This run uses the ASAP7 PDK with modified .lib files. The gates' delay, capacitance and power values were changed, so the results differ from those of the original ASAP7. The other PDK files (.lef, .gds, wire RC) are unchanged.

[src/rtl/image_stream_ctrl.sv]
// Streams stored image frames byte-by-byte to a classifier and captures its result
// once per frame; image selection advances on a button edge or a dwell timer.
module image_stream_ctrl #(
  parameter int BYTES_PER_IMAGE = 32,
  parameter int NUM_IMAGES      = 4,
  parameter int DATA_W          = 8,
  parameter int RESULT_W        = 4,
  parameter int SAMPLE_OFFSET   = 16,
  parameter int DWELL_CYCLES    = 12000000,
  localparam int ADDR_W  = $clog2(NUM_IMAGES * BYTES_PER_IMAGE),
  localparam int IMG_W   = (NUM_IMAGES > 1) ? $clog2(NUM_IMAGES) : 1,
  localparam int BYTE_W  = $clog2(BYTES_PER_IMAGE),
  localparam int DWELL_W = (DWELL_CYCLES > 1) ? $clog2(DWELL_CYCLES) : 1
) (
  input  logic                CLK,
  input  logic                RST,
  input  logic                next_img,
  input  logic                auto_en,
  input  logic                wr_en,
  input  logic [ADDR_W-1:0]   wr_addr,
  input  logic [DATA_W-1:0]   wr_data,
  output logic [DATA_W-1:0]   stream_data,
  output logic                frame_start,
  input  logic [RESULT_W-1:0] result_in,
  output logic [RESULT_W-1:0] result_out,
  output logic                result_valid,
  output logic [IMG_W-1:0]    img_index
);

  typedef enum logic {FILL, RUN} state_t;

  logic [DATA_W-1:0]   mem_q [NUM_IMAGES * BYTES_PER_IMAGE];
  logic [BYTE_W-1:0]   byte_q, byte_d;
  logic [IMG_W-1:0]    img_q, img_d;
  logic [DWELL_W-1:0]  dwell_q, dwell_d;
  logic                pend_q, pend_d;
  logic                sync1_q, sync2_q, sync3_q;
  logic [DATA_W-1:0]   stream_q;
  logic                fs_q;
  logic [RESULT_W-1:0] result_q, result_d;
  state_t              state_q, state_d;

  logic [ADDR_W-1:0]   rdAddr;
  logic                lastByte, commit, sample, btnEdge, dwellWrap;

  // Memory has no reset so its contents survive RST; combinational read gives old data on a same-cycle write.
  always_ff @(posedge CLK) begin
    if (wr_en) mem_q[wr_addr] <= wr_data;
  end

  assign rdAddr    = ADDR_W'(img_q * BYTES_PER_IMAGE) + ADDR_W'(byte_q);
  assign lastByte  = (byte_q == BYTE_W'(BYTES_PER_IMAGE - 1));
  assign commit    = lastByte && pend_q;
  assign sample    = (byte_q == BYTE_W'(SAMPLE_OFFSET)) && !commit;
  assign btnEdge   = sync2_q && !sync3_q;
  assign dwellWrap = auto_en && (dwell_q == DWELL_W'(DWELL_CYCLES - 1));

  always_comb begin
    byte_d  = lastByte ? '0 : byte_q + BYTE_W'(1);
    img_d   = img_q;
    if (commit) img_d = (img_q == IMG_W'(NUM_IMAGES - 1)) ? '0 : img_q + IMG_W'(1);
    // A request arriving in the commit cycle is kept for the next frame boundary.
    pend_d  = (pend_q && !commit) || btnEdge || dwellWrap;
    dwell_d = (!auto_en || commit || dwellWrap) ? '0 : dwell_q + DWELL_W'(1);
  end

  always_comb begin
    state_d  = state_q;
    result_d = result_q;
    if (commit) begin
      state_d = FILL;
    end else if (sample) begin
      result_d = result_in;
      state_d  = RUN;
    end
  end

  always_ff @(posedge CLK or posedge RST) begin
    if (RST) begin
      byte_q   <= '0;
      img_q    <= '0;
      dwell_q  <= '0;
      pend_q   <= 1'b0;
      sync1_q  <= 1'b0;
      sync2_q  <= 1'b0;
      sync3_q  <= 1'b0;
      stream_q <= '0;
      fs_q     <= 1'b0;
      result_q <= '0;
      state_q  <= FILL;
    end else begin
      byte_q   <= byte_d;
      img_q    <= img_d;
      dwell_q  <= dwell_d;
      pend_q   <= pend_d;
      sync1_q  <= next_img;
      sync2_q  <= sync1_q;
      sync3_q  <= sync2_q;
      stream_q <= mem_q[rdAddr];
      fs_q     <= (byte_q == '0);
      result_q <= result_d;
      state_q  <= state_d;
    end
  end

  assign stream_data  = stream_q;
  assign frame_start  = fs_q;
  assign result_out   = result_q;
  assign result_valid = (state_q == RUN);
  assign img_index    = img_q;

endmodule

[config.mk]
export PLATFORM = asap7
export DESIGN_NAME = image_stream_ctrl
export DESIGN_NICKNAME = d
export VERILOG_FILES = /design/src/rtl/image_stream_ctrl.sv
export SDC_FILE = /design/constraint.sdc
export NUM_CORES = 1
export LEC_CHECK = 0
export BUFFER_PORTS_ARGS = -buffer_cell BUFx2_ASAP7_75t_R
export CORE_ASPECT_RATIO = 0.75
export CORE_MARGIN = 2
export CORE_UTILIZATION = 40
export CORNER = TC
export CTS_BUF_LIST = BUFx4_ASAP7_75t_R
export CTS_CLUSTER_SIZE = 25
export DETAILED_ROUTE_END_ITERATION = 12
export HOLD_SLACK_MARGIN = 6.0
export PLACE_DENSITY = 0.55
export SLEW_MARGIN = 10
export SYNTH_ARGS = -nofsm -noshare
export SYNTH_HDL_FRONTEND = slang
export SYNTH_SLANG_ARGS = --single-unit
export TC_NLDM_LIB_FILES = /design/modified/asap7sc7p5t_AO_RVT_TT_nldm_211120.lib /design/modified/asap7sc7p5t_INVBUF_RVT_TT_nldm_220122.lib /design/modified/asap7sc7p5t_OA_RVT_TT_nldm_211120.lib /design/modified/asap7sc7p5t_SIMPLE_RVT_TT_nldm_211120.lib /design/modified/asap7sc7p5t_SEQ_RVT_TT_nldm_220123.lib
[constraint.sdc]
# times in ps, capacitances in fF
create_clock -name CLK -period 650 [get_ports CLK]
set_input_delay 97.5 -clock CLK [delete_from_list [all_inputs] [get_ports CLK]]
set_output_delay 97.5 -clock CLK [all_outputs]
set_load 5 [all_outputs]
[asap7_excerpts/config.mk]
# Some lines of asap7/config.mk
# A value set with ?= is a default, which the design's own settings replace.
export DONT_USE_CELLS          = *x1p*_ASAP7* *xp*_ASAP7*
export DONT_USE_CELLS          += SDF* ICG*
export IO_PLACER_H             ?= M4
export IO_PLACER_V             ?= M5
export PLACE_DENSITY ?= 0.60
export MIN_ROUTING_LAYER       ?= M2
export MIN_CLK_ROUTING_LAYER   ?= M4
export MAX_ROUTING_LAYER       ?= M7
[asap7_excerpts/tech.lef]
# Some lines of asap7/lef/asap7_tech_1x_201209.lef
LAYER M1
  TYPE ROUTING ;
  DIRECTION VERTICAL ;
  PITCH 0.036 ;
  WIDTH 0.018 ;
END M1
LAYER M2
  TYPE ROUTING ;
  DIRECTION HORIZONTAL ;
  WIDTH 0.018 ;
  PITCH 0.045 0.036 ;
END M2
LAYER M3
  TYPE ROUTING ;
  DIRECTION VERTICAL ;
  PITCH 0.036 ;
  WIDTH 0.018 ;
END M3
LAYER M4
  TYPE ROUTING ;
  DIRECTION HORIZONTAL ;
  PITCH 0.048 ;
  WIDTH 0.024 ;
END M4
LAYER M5
  TYPE ROUTING ;
  DIRECTION VERTICAL ;
  PITCH 0.048 ;
  WIDTH 0.024 ;
END M5
LAYER M6
  TYPE ROUTING ;
  DIRECTION HORIZONTAL ;
  PITCH 0.064 ;
  WIDTH 0.032 ;
END M6
LAYER M7
  TYPE ROUTING ;
  DIRECTION VERTICAL ;
  PITCH 0.064 ;
  WIDTH 0.032 ;
  TYPE ROUTING ;
  DIRECTION VERTICAL ;
END M7
# Some lines of asap7/lef/asap7sc7p5t_28_R_1x_220121a.lef
SITE asap7sc7p5t
  CLASS CORE ;
  SIZE 0.054 BY 0.270 ;
END asap7sc7p5t
[asap7_excerpts/setRC.tcl]
# Some lines of asap7/setRC.tcl
# kohm/um and fF/um, for estimates until the routed wires are extracted.
set_layer_rc -layer M2 -resistance 4.62311E-02 -capacitance 1.84542E-01
set_layer_rc -layer M3 -resistance 3.63251E-02 -capacitance 1.53955E-01
set_layer_rc -layer M4 -resistance 2.03083E-02 -capacitance 1.89434E-01
set_layer_rc -layer M5 -resistance 1.93005E-02 -capacitance 1.71593E-01
set_layer_rc -layer M6 -resistance 1.18619E-02 -capacitance 1.76146E-01
set_layer_rc -layer M7 -resistance 1.25311E-02 -capacitance 1.47030E-01
set_wire_rc -signal -resistance 3.23151E-02 -capacitance 1.73323E-01
set_wire_rc -clock -resistance 5.13971E-02 -capacitance 1.44549E-01
[asap7_excerpts/modified/cells.lib]
/* modified .lib: these are not the original PDK's values */
/* An excerpt, not the whole library; the values are the modified ones that the flow read. It holds,
   for a selection of cell families, the type with the most total area after synthesis of run 1.
   Some cells of the worst setup path after synthesis of run 1 are included. Some of that path's
   arcs have their delay table, with only the index points near the path's slews and loads. Further
   tables are examples, with their first few index points only. Units and nominal conditions, the
   same in each file, are given once. Everything else is left out. */
/* /design/modified/asap7sc7p5t_AO_RVT_TT_nldm_211120.lib (modified) */
library (asap7sc7p5t_AO_RVT_TT_nldm_211120) {
  delay_model : table_lookup;
  capacitive_load_unit (1,ff);
  leakage_power_unit : "1pW";
  time_unit : "1ps";
  voltage_unit : "1V";
  input_threshold_pct_fall : 50;
  input_threshold_pct_rise : 50;
  nom_voltage : 0.7;
  output_threshold_pct_fall : 50;
  output_threshold_pct_rise : 50;
  slew_lower_threshold_pct_fall : 10;
  slew_lower_threshold_pct_rise : 10;
  slew_upper_threshold_pct_fall : 90;
  slew_upper_threshold_pct_rise : 90;
  lu_table_template (delay_template_7x7_x1) {
    variable_1 : input_net_transition;
    variable_2 : total_output_net_capacitance;
  }
  power_lut_template (power_template_7x7_x1) {
    variable_1 : input_transition_time;
    variable_2 : total_output_net_capacitance;
  }
  cell (AO21x1_ASAP7_75t_R) {
    area : 0.08748;
    leakage_power () {
      value : 116.48;
    }
    pin (Y) {
      direction : output;
      function : "(A1 * A2) + (B)";
      max_capacitance : 46.08;
      timing () {
        related_pin : "A1";
        timing_sense : positive_unate;
        timing_type : combinational;
        cell_rise (delay_template_7x7_x1) {
          index_1 ("5, 10, 20");
          index_2 ("0.72, 1.44, 2.88");
          values ( \
            "16.1554, 19.3262, 25.0881", \
            "17.2288, 20.3982, 26.1547", \
            "19.2007, 22.3734, 28.1416" \
          );
        }
      }
      internal_power () {
        related_pin : "B";
        when : "(!A1 * !A2)";
        rise_power (power_template_7x7_x1) {
          index_1 ("5, 10");
          index_2 ("0.72, 1.44, 2.88");
          values ( \
            "0.0960184, 0.0998697, 0.103023", \
            "0.0920664, 0.0957001, 0.0989691" \
          );
        }
      }
    }
    pin (A1) {
      direction : input;
      capacitance : 0.606067;
    }
    pin (A2) {
      direction : input;
      capacitance : 0.621322;
    }
    pin (B) {
      direction : input;
      capacitance : 0.622103;
    }
  }
}
/* /design/modified/asap7sc7p5t_INVBUF_RVT_TT_nldm_220122.lib (modified) */
library (asap7sc7p5t_INVBUF_RVT_TT_nldm_211120) {
  lu_table_template (delay_template_7x7_x1) {
    variable_1 : input_net_transition;
    variable_2 : total_output_net_capacitance;
  }
  cell (BUFx2_ASAP7_75t_R) {
    area : 0.0729;
    leakage_power () {
      value : 121.419;
    }
    pin (Y) {
      direction : output;
      function : "A";
      max_capacitance : 92.16;
    }
    pin (A) {
      direction : input;
      capacitance : 0.406052;
    }
  }
  cell (BUFx3_ASAP7_75t_R) {
    area : 0.08748;
    pin (Y) {
      direction : output;
      function : "A";
      max_capacitance : 92.16;
      timing () {
        related_pin : "A";
        timing_sense : positive_unate;
        timing_type : combinational;
        cell_fall (delay_template_7x7_x1) {
          index_1 ("20, 40, 80");
          index_2 ("2.88, 5.76");
          values ( \
            "34.6581, 40.0011", \
            "43.6974, 49.2176", \
            "56.2099, 62.0521" \
          );
        }
      }
    }
    pin (A) {
      direction : input;
      capacitance : 0.478488;
    }
  }
  cell (INVx1_ASAP7_75t_R) {
    area : 0.04374;
    leakage_power () {
      value : 48.6009;
    }
    pin (Y) {
      direction : output;
      function : "!A";
      max_capacitance : 46.08;
      timing () {
        related_pin : "A";
        timing_sense : negative_unate;
        timing_type : combinational;
        cell_rise (delay_template_7x7_x1) {
          index_1 ("5, 10, 20");
          index_2 ("0.72, 1.44");
          values ( \
            "9.80815, 13.9746", \
            "12.3531, 16.4946", \
            "16.4623, 21.6814" \
          );
        }
      }
    }
    pin (A) {
      direction : input;
      capacitance : 0.657124;
    }
  }
}
/* /design/modified/asap7sc7p5t_OA_RVT_TT_nldm_211120.lib (modified) */
library (asap7sc7p5t_OA_RVT_TT_nldm_211120) {
  lu_table_template (delay_template_7x7_x1) {
    variable_1 : input_net_transition;
    variable_2 : total_output_net_capacitance;
  }
  cell (OA21x2_ASAP7_75t_R) {
    area : 0.10206;
    leakage_power () {
      value : 131.588;
    }
    pin (Y) {
      direction : output;
      function : "(A1 * B) + (A2 * B)";
      max_capacitance : 92.16;
    }
    pin (A1) {
      direction : input;
      capacitance : 0.637887;
    }
    pin (A2) {
      direction : input;
      capacitance : 0.672625;
    }
    pin (B) {
      direction : input;
      capacitance : 0.658552;
    }
  }
  cell (OAI21x1_ASAP7_75t_R) {
    area : 0.11664;
    pin (Y) {
      direction : output;
      function : "(!A1 * !A2) + (!B)";
      max_capacitance : 46.08;
      timing () {
        related_pin : "A2";
        timing_sense : negative_unate;
        timing_type : combinational;
        cell_rise (delay_template_7x7_x1) {
          index_1 ("20, 40");
          index_2 ("0.72, 1.44");
          values ( \
            "19.8216, 24.0922", \
            "24.8793, 29.9767" \
          );
        }
      }
    }
    pin (A1) {
      direction : input;
      capacitance : 1.27926;
    }
    pin (A2) {
      direction : input;
      capacitance : 1.09537;
    }
    pin (B) {
      direction : input;
      capacitance : 1.43829;
    }
  }
}
/* /design/modified/asap7sc7p5t_SIMPLE_RVT_TT_nldm_211120.lib (modified) */
library (asap7sc7p5t_SIMPLE_RVT_TT_nldm_211120) {
  lu_table_template (delay_template_7x7_x1) {
    variable_1 : input_net_transition;
    variable_2 : total_output_net_capacitance;
  }
  power_lut_template (power_template_7x7_x1) {
    variable_1 : input_transition_time;
    variable_2 : total_output_net_capacitance;
  }
  cell (AND2x2_ASAP7_75t_R) {
    area : 0.08748;
    leakage_power () {
      value : 88.3737;
    }
    pin (Y) {
      direction : output;
      function : "(A * B)";
      max_capacitance : 92.16;
    }
    pin (A) {
      direction : input;
      capacitance : 0.565491;
    }
    pin (B) {
      direction : input;
      capacitance : 0.615797;
    }
  }
  cell (AND3x1_ASAP7_75t_R) {
    area : 0.08748;
    pin (Y) {
      direction : output;
      function : "(A * B * C)";
      max_capacitance : 46.08;
      timing () {
        related_pin : "C";
        timing_sense : positive_unate;
        timing_type : combinational;
        cell_rise (delay_template_7x7_x1) {
          index_1 ("10, 20, 40");
          index_2 ("0.72, 1.44, 2.88");
          values ( \
            "35.9409, 41.4795, 51.0419", \
            "38.533, 44.0571, 53.5964", \
            "42.8278, 48.4875, 58.1701" \
          );
        }
      }
    }
    pin (A) {
      direction : input;
      capacitance : 0.690013;
    }
    pin (B) {
      direction : input;
      capacitance : 0.647028;
    }
    pin (C) {
      direction : input;
      capacitance : 0.646179;
    }
  }
  cell (NAND2x1_ASAP7_75t_R) {
    area : 0.08748;
    leakage_power () {
      value : 57.4784;
    }
    pin (Y) {
      direction : output;
      function : "(!A) + (!B)";
      max_capacitance : 46.08;
      timing () {
        related_pin : "A";
        timing_sense : negative_unate;
        timing_type : combinational;
        cell_rise (delay_template_7x7_x1) {
          index_1 ("5, 10");
          index_2 ("0.72, 1.44");
          values ( \
            "12.8676, 16.5432", \
            "14.9947, 18.791" \
          );
        }
      }
    }
    pin (A) {
      direction : input;
      capacitance : 0.990183;
    }
    pin (B) {
      direction : input;
      capacitance : 0.990331;
    }
  }
  cell (NOR2x1_ASAP7_75t_R) {
    area : 0.08748;
    leakage_power () {
      value : 81.2422;
    }
    pin (Y) {
      direction : output;
      function : "(!A * !B)";
      max_capacitance : 46.08;
      timing () {
        related_pin : "A";
        timing_sense : negative_unate;
        timing_type : combinational;
        cell_rise (delay_template_7x7_x1) {
          index_1 ("5, 10");
          index_2 ("0.72, 1.44");
          values ( \
            "7.97669, 10.388", \
            "9.26898, 11.6994" \
          );
        }
      }
      internal_power () {
        related_pin : "B";
        rise_power (power_template_7x7_x1) {
          index_1 ("5, 10");
          index_2 ("0.72, 1.44, 2.88");
          values ( \
            "0.342122, 0.348827, 0.353645", \
            "0.331275, 0.341592, 0.344454" \
          );
        }
      }
    }
    pin (A) {
      direction : input;
      capacitance : 1.16158;
    }
    pin (B) {
      direction : input;
      capacitance : 1.17993;
    }
  }
  cell (OR2x2_ASAP7_75t_R) {
    area : 0.08748;
    leakage_power () {
      value : 106.632;
    }
    pin (Y) {
      direction : output;
      function : "(A) + (B)";
      max_capacitance : 92.16;
    }
    pin (A) {
      direction : input;
      capacitance : 0.390172;
    }
    pin (B) {
      direction : input;
      capacitance : 0.400988;
    }
  }
  cell (OR4x1_ASAP7_75t_R) {
    area : 0.10206;
    pin (Y) {
      direction : output;
      function : "(A) + (B) + (C) + (D)";
      max_capacitance : 46.08;
      timing () {
        related_pin : "D";
        timing_sense : positive_unate;
        timing_type : combinational;
        cell_fall (delay_template_7x7_x1) {
          index_1 ("20, 40, 80");
          index_2 ("1.44, 2.88, 5.76, 11.52");
          values ( \
            "55.4077, 63.7861, 77.8137, 102.845", \
            "59.7261, 68.0621, 82.0853, 107.11", \
            "66.1067, 74.7733, 89.0256, 114.274" \
          );
        }
      }
    }
    pin (A) {
      direction : input;
      capacitance : 0.459055;
    }
    pin (B) {
      direction : input;
      capacitance : 0.424928;
    }
    pin (C) {
      direction : input;
      capacitance : 0.421788;
    }
    pin (D) {
      direction : input;
      capacitance : 0.436769;
    }
  }
  cell (OR5x1_ASAP7_75t_R) {
    area : 0.11664;
    pin (Y) {
      direction : output;
      function : "(A) + (B) + (C) + (D) + (E)";
      max_capacitance : 46.08;
      timing () {
        related_pin : "A";
        timing_sense : positive_unate;
        timing_type : combinational;
        cell_fall (delay_template_7x7_x1) {
          index_1 ("10, 20");
          index_2 ("1.44, 2.88");
          values ( \
            "53.5075, 62.74", \
            "56.1459, 65.3659" \
          );
        }
      }
      timing () {
        related_pin : "D";
        timing_sense : positive_unate;
        timing_type : combinational;
        cell_fall (delay_template_7x7_x1) {
          index_1 ("40, 80, 160");
          index_2 ("1.44, 2.88, 5.76, 11.52");
          values ( \
            "71.0376, 80.2546, 95.3162, 121.428", \
            "78.1192, 87.55, 102.78, 128.961", \
            "88.2532, 97.9979, 113.625, 140.293" \
          );
        }
      }
    }
    pin (A) {
      direction : input;
      capacitance : 0.397829;
    }
    pin (B) {
      direction : input;
      capacitance : 0.361644;
    }
    pin (C) {
      direction : input;
      capacitance : 0.360365;
    }
    pin (D) {
      direction : input;
      capacitance : 0.36085;
    }
    pin (E) {
      direction : input;
      capacitance : 0.389577;
    }
  }
  cell (TIEHIx1_ASAP7_75t_R) {
    area : 0.04374;
    leakage_power () {
      value : 0.491026;
    }
    pin (H) {
      direction : output;
      function : "1";
    }
  }
  cell (XNOR2x2_ASAP7_75t_R) {
    area : 0.16038;
    leakage_power () {
      value : 156.114;
    }
    pin (Y) {
      direction : output;
      function : "(A * B) + (!A * !B)";
      max_capacitance : 92.16;
      timing () {
        related_pin : "A";
        timing_sense : positive_unate;
        timing_type : combinational;
        when : "B";
        cell_rise (delay_template_7x7_x1) {
          index_1 ("5, 10");
          index_2 ("1.44, 2.88, 5.76");
          values ( \
            "21.2269, 24.8092, 30.9613", \
            "22.3461, 25.928, 32.0812" \
          );
        }
      }
    }
    pin (A) {
      direction : input;
      capacitance : 0.943475;
    }
    pin (B) {
      direction : input;
      capacitance : 0.912138;
    }
  }
}
/* /design/modified/asap7sc7p5t_SEQ_RVT_TT_nldm_220123.lib (modified) */
library (asap7sc7p5t_SEQ_RVT_TT_nldm_220123) {
  lu_table_template (delay_template_7x7) {
    variable_1 : input_net_transition;
    variable_2 : total_output_net_capacitance;
  }
  power_lut_template (passive_power_template_7x1) {
    variable_1 : input_transition_time;
  }
  cell (DFFASRHQNx1_ASAP7_75t_R) {
    area : 0.37908;
    pin (QN) {
      direction : output;
      function : "IQN";
      max_capacitance : 46.08;
      timing () {
        related_pin : "CLK";
        timing_sense : non_unate;
        timing_type : rising_edge;
        cell_fall (delay_template_7x7) {
          index_1 ("5, 10");
          index_2 ("0.72, 1.44");
          values ( \
            "78.4744, 87.1995", \
            "81.0417, 89.7869" \
          );
        }
      }
    }
    pin (CLK) {
      direction : input;
      capacitance : 0.476786;
    }
    pin (D) {
      direction : input;
      capacitance : 0.578529;
    }
    pin (RESETN) {
      direction : input;
      capacitance : 0.761984;
    }
    pin (SETN) {
      direction : input;
      capacitance : 1.11183;
    }
    ff (IQN,IQNN) {
      clear : "!SETN";
      clocked_on : "CLK";
      next_state : "!D";
      preset : "!RESETN";
    }
  }
  cell (DFFHQNx1_ASAP7_75t_R) {
    area : 0.2916;
    leakage_power () {
      value : 170.005;
    }
    pin (QN) {
      direction : output;
      function : "IQN";
      max_capacitance : 46.08;
    }
    pin (CLK) {
      direction : input;
      capacitance : 0.488978;
      internal_power () {
        when : "(!D * !QN)";
        fall_power (passive_power_template_7x1) {
          index_1 ("5, 10");
          values ( \
            "0.499238, 0.496252" \
          );
        }
      }
    }
    pin (D) {
      direction : input;
      capacitance : 0.575587;
    }
    ff (IQN,IQNN) {
      clocked_on : "CLK";
      next_state : "!D";
    }
  }
}
Results with the modified .lib:
-- After elaboration in Yosys (flattened, before gate mapping)
Memory sizes are Yosys's and may differ from the RTL's. A register that Yosys moved wholly into a read port is not among the register bits.
Index checks and enable logic that the tools add are counted.
- bits in registers: 41
- latch bits: 0
- RAM bits: 1024
- bits in read-only memories: 0
- bits of input ports: 24
- output and inout bits: 16
- word-level logic and storage cells: 42
- memories: 1
- memories (memory ; depth ; width ; rd ports ; clocked after memory_dff ; wr ports ; RTL line ; source):
    mem_q ; 128 ; 8 ; 1 ; 1 ; 1 ; 32 ; logic [DATA_W-1:0] mem_q [NUM_IMAGES * BYTES_PER_IMAGE];
- add/subtract/negate cells: 4
- $mul: 0
- div/mod/pow operators: 0
- $lt $le $gt $ge: 0
- eq/ne operators: 4
- shift-type cells: 0
- multiplexer cells: 7
- bitwise logic cells: 1
- reduce and logical (&&, ||, !) cells: 15
- operator list (cell ; number):
    $add 24x1->24 const B ; 1
    $eq 24x24->1 const B ; 1
    $mux 24 ; 1
    $eq 5x5->1 const B ; 2
    $add 7x5->7 ; 1
    $add 5x1->5 const B ; 1
    $logic_and 1x1->1 ; 5
    $logic_not 5->1 ; 1
    $mux 5 ; 1
    $logic_or 1x1->1 ; 4
    $mux 1 ; 4
    $logic_not 1->1 ; 3
    $add 2x1->2 const B ; 1
    $eq 2x2->1 const B ; 1
    $mux 2 ; 1
    $reduce_and 2->1 ; 1
    $reduce_bool 2->1 ; 1
    $not 1->1 ; 1

-- Longest topological paths before layout
Gate-level depths: netlist of run 1.
- depth after elaboration: 6
- gate-level depth with buffers: 11

-- Worst setup path after synthesis of run 1
No wires, ideal clock.
- kind: register to register
- from: register dwell_q[0]
- to: register dwell_q[18]
- library setup time: 40.9 ps
- arrival: 494.2 ps
- required time: 609.1 ps
- slack: 114.9 ps
- stages on the path, launching flop included: 9
- path buffers: 1
- cell sequence: DFFASRHQNx1 > BUFx3 > OR5x1 > OR5x1 > OR4x1 > OR4x1 > OR2x2 > OAI21x1 > AND3x1
- cells in the longest elaborated chain, start to end: 4
- RTL lines (element ; RTL line ; source):
    start, declared ; 35 ; logic [DWELL_W-1:0] dwell_q, dwell_d;
    start signal, assigned ; 94 ; dwell_q <= dwell_d;
    branches (longest 3 deep; another with $add 24x1->24) ; n/a ;
    $mux 24 * ; 64 ; dwell_d = (!auto_en || commit || dwellWrap) ? '0 : dwell_q + DWELL_W'(1);
    via dwell_d[18] ; 35 ;
Mark *: on every way through the listed nets, which the timed path passes.
A chain may end at the register's enable or synchronous reset.

-- Worst setup path in the final report of run 1
- from: register byte_q[1]
- to: register stream_q[4] (netlist: stream_data[4]), read port of mem_q
- cells in the longest elaborated chain, start to end: 1
- RTL lines (element ; RTL line ; source):
    start, declared ; 33 ; logic [BYTE_W-1:0] byte_q, byte_d;
    start signal, assigned ; 92 ; byte_q <= byte_d;
    $add 7x5->7 ; 51 ; assign rdAddr = ADDR_W'(img_q * BYTES_PER_IMAGE) + ADDR_W'(byte_q);
    end, declared ; 38 ; logic [DATA_W-1:0] stream_q;
Every way passes these cells.

-- Cells and area after synthesis of run 1, for the excerpt's cell types
- cells by type (cell ; number ; area (µm²)):
    DFFHQNx1 ; 1024 ; 298.598
    AO21x1 ; 1091 ; 95.441
    NOR2x1 ; 741 ; 64.823
    BUFx2 ; 489 ; 35.648
    OA21x2 ; 343 ; 35.007
    NAND2x1 ; 357 ; 31.230
    AND2x2 ; 268 ; 23.445
    DFFASRHQNx1 ; 49 ; 18.575
    AND3x1 ; 105 ; 9.185
    OR2x2 ; 33 ; 2.887
    OR4x1 ; 26 ; 2.654
    INVx1 ; 41 ; 1.793
    XNOR2x2 ; 5 ; 0.802
    OR5x1 ; 5 ; 0.583
    OAI21x1 ; 4 ; 0.467
    BUFx3 ; 1 ; 0.087
    TIEHIx1 ; 1 ; 0.044
    other types (21) ; 484 ; 65.508
    total ; 5067 ; 686.776

-- Worst setup path after synthesis of run 1, arc by arc
No wires, ideal clock.
- kind: register to register
- clock arrival at the launching flip-flop: 0.0 ps
- arcs (cell ; timing arc ; edges ; input slew (ps) ; fanout ; output load (fF) ; cell delay (ps)):
    DFFASRHQNx1 ; CLK->QN ; rise->fall ; 0.0 ; 1 ; 0.48 ; 73.0
    BUFx3 ; A->Y ; fall->fall ; 28.5 ; 5 ; 3.70 ; 40.0
    OR5x1 ; A->Y ; fall->fall ; 19.3 ; 5 ; 2.87 ; 65.1
    OR5x1 ; D->Y ; fall->fall ; 40.6 ; 6 ; 3.31 ; 82.6
    OR4x1 ; D->Y ; fall->fall ; 44.0 ; 5 ; 2.89 ; 68.8
    OR4x1 ; D->Y ; fall->fall ; 37.7 ; 3 ; 2.02 ; 62.6
    OR2x2 ; B->Y ; fall->fall ; 30.3 ; 3 ; 2.66 ; 42.3
    OAI21x1 ; A2->Y ; fall->rise ; 20.3 ; 1 ; 0.65 ; 19.5
    AND3x1 ; C->Y ; rise->rise ; 33.3 ; 1 ; 0.58 ; 40.3
- arrival: 494.2 ps
- required time: 609.1 ps
- slack: 114.9 ps

Results with the modified .lib:
==> results of run 1 <==
## synthesized netlist by cell type, types with 7 or more instances
| master | instances | area (sq um) |
|---|---|---|
| AO21x1 | 1091 | 95.4 |
| DFFHQNx1 | 1024 | 299 |
| NOR2x1 | 741 | 64.8 |
| BUFx2 | 489 | 35.6 |
| NAND2x1 | 357 | 31.2 |
| OA21x2 | 343 | 35.0 |
| AND2x2 | 268 | 23.4 |
| AO221x1 | 229 | 33.4 |
| AND3x1 | 105 | 9.19 |
| OA211x2 | 58 | 6.77 |
| DFFASRHQNx1 | 49 | 18.6 |
| AO22x1 | 44 | 5.77 |
| INVx1 | 41 | 1.79 |
| AO32x1 | 38 | 4.43 |
| OR2x2 | 33 | 2.89 |
| OR4x1 | 26 | 2.65 |
| AND4x1 | 24 | 2.45 |
| OA22x2 | 23 | 3.35 |
| OR3x1 | 20 | 1.75 |
| OAI22x1 | 9 | 1.31 |
| AO222x2 | 8 | 1.40 |
| OA33x2 | 7 | 1.02 |
## power groups by stage
stage	clock network (mW)	registers, mW	logic, mW
final	2.11	2.16	0.684
after global routing	2.21	2.18	0.714
after CTS	2.12	2.16	0.682
after detailed placement	0	2.23	0.669
after global placement	0	2.23	0.666
after floorplan	0	2.21	0.613
## kinds of logic after synthesis
logic type | after synthesis | synth area share
other | 1 | 0.0000637
AOI/OAI and AO/OA | 1870 | 0.278
xor gates and xnor gates | 8 | 0.00187
DFF | 1073 | 0.462
buffers and inverters | 536 | 0.0554
and+or+nand+nor | 1579 | 0.202
## critical path, cell delays in order, from the launching register on
cell,delay [ps]
DFFASRHQNx1,102
BUFx6f,51
BUFx6f,73
AND2x2,60
AO21x1,22
AO221x1,28
OA211x2,61
OA33x2,72
AND3x1,52
OAI22x1,26
## registers in the layout, summed over array words and instances, names as in the netlist
name          cells
sync2_q           1
img_index         2
pend_q            1
byte_q            5
dwell_q          24
result_out        4
sync1_q           1
stream_data       8
frame_start       1
result_valid      1
sync3_q           1
mem_q          1024
## per-stage QoR
stage	setup WS, ps	cells
5_1_grt	26.8	5596
4_1_cts	0.00161	5590
3_5_place_dp	64.8	5136
6_report	37.8	5596
3_3_place_gp	62.2	5136
2_1_floorplan	115	5115
## final cells by class
| cell class | instances | area share |
|---|---|---|
| clock buffers | 375 | 0.0528 |
| clock inverters | 22 | 0.00167 |
| inverters | 42 | 0.00293 |
| multi-input cells | 3457 | 0.457 |
| flip-flops and latches | 1073 | 0.437 |
| well taps | 331 | 0.0133 |
| tie cells | 49 | 0.00295 |
| repair buffers | 247 | 0.0320 |
## metal layers
layer  part of all wire  up-vias
M6              0.00038        0
M3                 0.42     2961
M7                    0        -
M2                 0.45    27290
M5                0.022        4
M4                 0.11      388
M1                    -    17680
## worst min path at each step
stage / cells past startpoint / to / from / slack [ps]
after floorplan: 0 / byte_q[0]$_DFF_PP0_ / byte_q[0]$_DFF_PP0_ / 64
after global placement: 1 / mem_q[15][7]$_DFFE_PP_ / mem_q[15][7]$_DFFE_PP_ / 75
after detailed placement: 1 / mem_q[15][7]$_DFFE_PP_ / mem_q[15][7]$_DFFE_PP_ / 75
after CTS: 6 / result_out[0]$_DFFE_PP0P_ / result_in[0] / 7
after global routing: 6 / result_out[3]$_DFFE_PP0P_ / RST / 7
final: 6 / result_out[3]$_DFFE_PP0P_ / RST / 30
## what timing repair did
action / in CTS / in global routing
setup buffers: 0 / 1
endpoints found under the setup margin: 0 / 1
hold buffers: 57 / 5
resized for setup: 0 / 0
endpoints found under the hold margin: 303 / 9
==> impl_results.md, run 1 <==
- Die area: about 2100 sq um
- Multi-input gate area: approximately 330 sq um
- DRT M2 WL: between 8 and 9 mm
- DIE WIDTH: between 50 and 60 um
- Detailed-router iteration count before antenna repair: 4
- Row cnt: 132
- P_leak: between 500 and 600 nW
- M3 usage: 0.180
- M4 wire length: 2.06 mm
- CP endpoint kind: flop
- Setup_tns: 0 ps
- Num CTS Buffers: 230
- Layout cell share with drive strength beyond 1: 0.265
- Fin crit period: 612 ps
- Finished Cell Area: a little over 700 sq um
- DP Area: between 600 and 700 sq um
- FILL cells: between 8k and 9k
- Routed Antenna Nets: 0
- Diode count: 0
- Flops & latches, synth: 1,073
- Slew Viols, Final: 0
- Most common cell after layout, fill and taps aside: AO21x1
- FF+latch area: 317 sq um
- Worst endpoint required time: 815 ps
- FF-to-FF End: stream_data[4]$_DFF_PP0_
- IO Pins: 40
- Final hold vios: 0
- Gr usage total: 0.103
- Pin count of the biggest net entering global routing: 71
- First-pass GRT wire length: roughly 26 mm
- Global route overflow: 0
- Post-synthesis sequential area ratio: 0.462
- Clock tree buffer depth: 3
- Netlist Area Pre-Place: roughly 690 sq um
- Via-to-Cell Ratio: 8.64
- YS warnings: 1
- Worst Skew: 12.4 ps
- Global Route M2 Usage: 0.273
- Synth Instances: approximately 5.1k
- M3 WL: 7.70 mm
- Internal power: between 3 and 4 mW
- Drc violations: 0
- Critical path type: reg2reg
- Max cap viols: 0
- Reg2reg setup slack: about 38 ps
- Peak VDD IR: around 0.0024 V
- Pwr Density: around 6800 nW/um^2
- Crit-path max FO: 44
- Max Clk Rate: around 1600 MHz
- Number of port buffers: 39
- H-tree depth: 4
- Clock Root Buffer: BUFx4
- Min-Delay Path Class: in2async
- Mean Syn Cell Area: 0.136 sq um
- Area Overhead vs Synth: 5.61%
- Post-Route WL: approximately 18 mm
- Gr busiest metal: M2
- Die Y: between 30 and 40 um
- Initial drt markers: ~1.3k
- Post-synth ARST share: 0.0457
- Sw Share: 0.233
- Initial Util: 0.403
- Total Power: 4.96 mW
- Clock latency on the worst-skew pair: between 150 and 200 ps
- Most frequent cells in the layout: AO21x1, DFFHQNx1, NOR2x1
- CTS tree: built
- Clock tree sinks: around 1.1k
- Post-synth cell types: 38
- Rel. slew slack: 0.242
- Via Count: 48.3k
- Post-layout utilization of the core: 0.426
- Vias in the first global route: between 40k and 50k
- Worst Setup EP: stream_data[4]$_DFF_PP0_
- Hpwl dp: 11.0 mm
- Reg clk slew, reported paths: between 20 and 25 ps
- Clock Power Share: 0.426
- Startpoint types: flop
- Crit Reg-Reg Startpoint: byte_q[1]$_DFF_PP0_
- Placer Congestion: between 0.5 and 0.6
- Worst hold slack: between 30 and 40 ps
- M4 usage: 0.0377
- Switch Pwr: 1.15 mW
- CP arrival: 777 ps
- Comb power frac: 0.138
- Setup-failing EPs final: 0
- Worst slew pin tran: around 240 ps
- Main synth FF type: DFFHQNx1
- Core Area: between 1500 and 2000 sq um
- Sequential power share: 0.436
- WL/cell: between 3 and 4 um
- R2R depth: 9
- Net count, final: between 5k and 6k
- Final period util: 0.942
- Critical path origin: byte_q[1]$_DFF_PP0_
- Status: finished clean
- Unrepaired setup endpoints after global routing: false
No activity file was read; power rests on OpenSTA's default activity.
==> run 2, diff against run 1 <==
--- a/config.mk
+++ b/config.mk
@@ -6,14 +6,13 @@
 export NUM_CORES = 1
 export LEC_CHECK = 0
 export BUFFER_PORTS_ARGS = -buffer_cell BUFx2_ASAP7_75t_R
-export CORE_ASPECT_RATIO = 0.75
 export CORE_MARGIN = 2
 export CORE_UTILIZATION = 40
 export CORNER = TC
 export CTS_BUF_LIST = BUFx4_ASAP7_75t_R
 export CTS_CLUSTER_SIZE = 25
 export DETAILED_ROUTE_END_ITERATION = 12
-export HOLD_SLACK_MARGIN = 6.0
+export HOLD_SLACK_MARGIN = 5.0
 export PLACE_DENSITY = 0.55
 export SLEW_MARGIN = 10
 export SYNTH_ARGS = -nofsm -noshare
Results with the modified .lib:
==> impl_results.md, run 2 (synthesis results as in run 1) <==
- Total Power: 4.89 mW
- Clock latency on the worst-skew pair: 196 ps
- Clock Power Share: 0.419
- Core Area: about 1700 sq um
- Hpwl dp: around 11 mm
- Area Overhead vs Synth: 5.82%
- Vias in the first global route: a little over 40k
- Worst hold slack: ~37 ps
- Startpoint types: flop
- P_leak: ~540 nW
- Sequential power share: 0.442
- Worst slew pin tran: 247 ps
- Fin crit period: between 600 and 700 ps
- CTS-repair resized insts: 0
- Pin count of the biggest net entering global routing: 71
- Rel. slew slack: 0.227
- Clock tree sinks: 1,073
- Status: finished clean
- Dpl cells: 5,199
- Most common cell after layout, fill and taps aside: AO21x1
- H-tree depth: 4
- Reg clk slew, reported paths: approximately 25 ps
- WL/cell: approximately 3.2 um
- CP endpoint kind: flop
- Post-Route WL: around 18 mm
- Initial drt markers: 1,109
- Switch Pwr: 1.16 mW
- Routed Antenna Nets: 0
- Gr usage total: 0.101
- IO Pins: 40
- Placer Congestion: 0.569
- Max cap viols: 0
- Worst endpoint required time: between 800 and 900 ps
- Peak VDD IR: approximately 0.0021 V
- Unrepaired setup endpoints after global routing: false
- Die Y: 45.4 um
- Via Count: between 40k and 50k
- Worst hold path stage count: 4
- Number of port buffers: 39
- Most frequent cells in the layout: AO21x1, DFFHQNx1, NOR2x1
- Detailed-router iteration count before antenna repair: 4
- CTS tree: built
- Worst Skew: between 10 and 15 ps
- Pwr Density: slightly below 7000 nW/um^2
- Max Clk Rate: ~1600 MHz
- Post-layout utilization of the core: 0.428
- Critical path type: reg2reg
- Slew Viols, Final: 0
- Fin cells: ~5.7k
- Reg with most FFs: mem_q
- DP Area: 684 sq um
- Internal power: 3.74 mW
- Cts hold-fix bufs: 54
- Via-to-Cell Ratio: between 8 and 9
- Worst slack, placed: just over 50 ps
- Setup_tns: 0 ps
- DIE WIDTH: 45.4 um
- Crit-path max FO: 50
- Layout cell share with drive strength beyond 1: 0.266
- Row cnt: around 150
- Global route overflow: 0
- Final hold vios: 0
- Sw Share: 0.236
- Initial Util: 0.405
- R2R depth: 10
- Final period util: 0.961
- Clock Root Buffer: BUFx4
- Net count, final: just over 5k
- CP arrival: 777 ps
- First-pass GRT wire length: approximately 26 mm
- Setup ws final: about 26 ps
- Finished Cell Area: between 700 and 800 sq um
- Max FFs per register: just over 1k
- Setup bufs post-CTS: 0
- Die area: 2060 sq um
- Diode count: 0
- Min-Delay Path Class: in2reg
- Drc violations: 0
- Comb power frac: 0.139
- Clock tree buffer depth: 3
- Num CTS Buffers: approximately 240
- Setup-failing EPs final: 0
-- run 2: cell types whose count changed in the layout (fill, tap and decap cells not counted), sizes merged --
cell | previous run | this run
BUF | 622 | 615
INV | 64 | 75
-- run 2: critical path, cell delays in order, from the launching register on --
cell	delay, ps
DFFASRHQNx1	99
BUFx6f	49
INVx11	32
AND2x2	72
BUFx6f	50
BUFx6f	66
AO221x1	43
AO221x1	30
AO32x1	32
OA211x2	48
OAI22x1	20
-- run 2: cell type report --
class / count / area (sq um)
Timing Repair Buffer: 259 / 24.4
Multi-Input combinational cell: 3457 / 332
Clock inverter: 33 / 1.94
Inverter: 42 / 2.13
Fill cell: 8173 / 971
Clock buffer: 356 / 36.3
Tie cell: 49 / 2.14
Sequential cell: 1073 / 317
Tap cell: 381 / 11.1
-- run 2: power groups by stage --
stage	combinational [mW]	sequential (mW)	clock, mW
finish	0.681	2.16	2.05
CTS	0.680	2.16	2.06
global placement	0.665	2.23	0
floorplan	0.613	2.21	0
detailed placement	0.667	2.23	0
global route	0.711	2.18	2.15
-- run 2: path summary, 6_finish.rpt --
check / startpoint / end / slack [ps]
hold reg to reg: sync1_q$_DFF_PP0_ / sync2_q$_DFF_PP0_ / 75
setup / recovery: byte_q[1]$_DFF_PP0_ / stream_data[5]$_DFF_PP0_ / 26
max in group asynchronous: RST / stream_data[5]$_DFF_PP0_ / 520
setup reg to reg: byte_q[1]$_DFF_PP0_ / stream_data[5]$_DFF_PP0_ / 26
min in group asynchronous: RST / sync3_q$_DFF_PP0_ / 53
hold / removal: wr_data[6] / mem_q[41][6]$_DFFE_PP_ / 37
-- run 2: metal layers --
metal / share of wire / global-route usage / up-vias / wire (um)
M1: - / - / 17705 / -
M2: 0.42 / 0.251 / 27172 / 7650
M3: 0.47 / 0.200 / 2447 / 8540
M4: 0.084 / 0.0261 / 366 / 1530
M5: 0.021 / 0.0172 / 0 / 375
M6: 0 / 0 / 0 / 0
M7: 0 / 0 / - / 0
==> run 3, diff against run 2 <==
--- a/config.mk
+++ b/config.mk
@@ -6,7 +6,7 @@
 export NUM_CORES = 1
 export LEC_CHECK = 0
 export BUFFER_PORTS_ARGS = -buffer_cell BUFx2_ASAP7_75t_R
-export CORE_MARGIN = 2
+export CORE_MARGIN = 1
 export CORE_UTILIZATION = 40
 export CORNER = TC
 export CTS_BUF_LIST = BUFx4_ASAP7_75t_R
Results with the modified .lib:
==> impl_results.md, run 3 (synthesis results as in run 1) <==
- Worst hold slack: between 30 and 40 ps
- Pwr Density: 6670 nW/um^2
- First-pass GRT wire length: roughly 26 mm
- Dpl cells: ~5.2k
- Min-Delay Path Class: in2reg
- CP arrival: between 700 and 800 ps
- Final hold vios: 0
- Cell mode on critical path: BUFx6f
- Via-to-Cell Ratio: 8.57
- Clock Root Buffer: BUFx4
- Die area: 1890 sq um
- Pin count of the biggest net entering global routing: 71
- Worst hold start: wr_data[3]
- DIE WIDTH: 43.4 um
- Max Clk Rate: roughly 1700 MHz
- Peak VDD IR: 0.00162 V
- Reg2reg setup slack: ~48 ps
- Worst hold path stage count: 5
- Number of port buffers: 39
- Setup-failing EPs final: 0
- Detailed-router iteration count before antenna repair: 4
- Largest stage delay, worst path: between 80 and 90 ps
- H-tree depth: 4
- Most common cell after layout, fill and taps aside: AO21x1
- Unrepaired setup endpoints after global routing: false
- CTS tree: built
- Layout cell share with drive strength beyond 1: 0.263
- Clock latency on the worst-skew pair: 203 ps
- Critical path type: reg2reg
- Clock tree buffer depth: 3
- Hold Path End: mem_q[37][3]$_DFFE_PP_
- IO Pins: 40
- Max cap viols: 0
- Most frequent cells in the layout: AO21x1, DFFHQNx1, NOR2x1
- Status: finished clean
- CTS-repair resized insts: 0
- Gr usage total: 0.113
- Placer Congestion: slightly below 0.6
- Vias in the first global route: between 40k and 50k
- CP endpoint kind: flop
- Num CTS Buffers: about 240
- Setup_tns: 0 ps
- Post-Route WL: approximately 18 mm
- Final period util: 0.926
- Reg clk slew, reported paths: roughly 22 ps
- Slew Viols, Final: 0
- Slowest cell on the critical path: DFFASRHQNx1
- Routed Antenna Nets: 0
- Area Overhead vs Synth: 5.53%
- WL/cell: approximately 3.3 um
- Hpwl dp: approximately 11 mm
- Startpoint types: flop
- FF-to-FF End: stream_data[5]$_DFF_PP0_
- Fin cells: approximately 5.6k
- Max FFs per register: 1,024
- Initial drt markers: 1,047
- Clock tree sinks: between 1k and 1.5k
- FILL cells: about 8.3k
- Net count, final: between 5k and 6k
- Core Area: approximately 1700 sq um
- Crit-path max FO: 70
- Reg with most FFs: mem_q
- Crit Reg-Reg Startpoint: byte_q[1]$_DFF_PP0_
- R2R depth: 9
- Diode count: 0
- Row cnt: around 150
- P_leak: between 500 and 600 nW
- Worst path cell trace: BUFx6f, BUFx6f, AND2x2, AO21x1, AO221x1, OA211x2, OA33x2, AND3x1, OAI22x1
- Rel. slew slack: 0.238
- Die Y: about 43 um
- Worst Skew: 18.9 ps
- Initial Util: 0.402
- Global route overflow: 0
- Worst slew pin tran: between 200 and 250 ps
- Fin crit period: approximately 600 ps
- Worst endpoint required time: 805 ps
- Via Count: ~48k
- Drc violations: 0
==> run 3: cell types whose count changed in the layout (fill, tap and decap cells not counted), sizes merged <==
cell / before / now
BUF: 615 / 595
INV: 75 / 70
==> run 3: stage by stage <==
| step | utilization | total power, mW | worst slack, ps | instance area, sq um |
|---|---|---|---|---|
| 2_1_floorplan | - | 2.82 | 115 | 689 |
| 3_3_place_gp | 0.400 | 2.90 | 77.8 | 684 |
| 3_5_place_dp | 0.400 | 2.90 | 79.2 | 684 |
| 4_1_cts | 0.424 | 4.84 | 53.3 | 724 |
| 5_1_grt | 0.424 | 4.97 | 33.4 | 725 |
| 6_report | 0.424 | 4.83 | 47.9 | 725 |
==> run 3: critical path, delay by kind of cell (launching register included) <==
kind | cells | cell delay (ps)
AND/OR/NAND/NOR | 2 | 126
AO/OA/AOI/OAI | 5 | 198
flip-flops | 1 | 90
buffers and inverters | 2 | 94
==> run 3: power by group <==
group / total [mW] / internal [mW] / leakage, nW / switching [mW]
registers: 2.16 / 1.99 / 172 / 0.175
clock network: 1.98 / 1.25 / 37.7 / 0.734
logic: 0.684 / 0.434 / 327 / 0.250
total: 4.83 / 3.67 / 537 / 1.16
==> run 3: metal layers <==
layer	routed length (um)	GRT usage	share of wire	up-vias
M1	-	-	-	17681
M2	7790	0.286	0.42	27366
M3	8450	0.215	0.46	2801
M4	1820	0.0323	0.099	393
M5	330	0.0183	0.018	8
M6	27	0.00104	0.0015	0
M7	0	0	0	-
==> run 3: worst max path at each step <==
stage | startpoint | to | slack (ps) | cells after the start
CTS | img_index[0]$_DFFE_PP0P_ | img_index[0] | 53 | 3
detailed placement | byte_q[1]$_DFF_PP0_ | stream_data[0]$_DFF_PP0_ | 79 | 10
floorplan | dwell_q[0]$_DFF_PP0_ | dwell_q[18]$_DFF_PP0_ | 115 | 8
global placement | byte_q[1]$_DFF_PP0_ | stream_data[0]$_DFF_PP0_ | 78 | 10
finish | byte_q[1]$_DFF_PP0_ | stream_data[5]$_DFF_PP0_ | 48 | 9
global route | img_index[0]$_DFFE_PP0P_ | img_index[0] | 33 | 3
==> run 3: area by class of cell <==
type,count,area [sq um],share of cell area
clock inverter,28,1.94,0.00268
tie,49,2.14,0.00296
timing repair buffer,258,24.3,0.0335
multi-input combinational,3457,332,0.457
inverter,42,2.13,0.00294
tap,383,11.2,0.0154
sequential,1073,317,0.438
clock buffer,337,34.4,0.0475
==> run 3: what timing repair did <==
item                                   CTS  global route
setup buffers                            0             0
endpoints found under the hold margin  273            17
hold buffers                            52             7
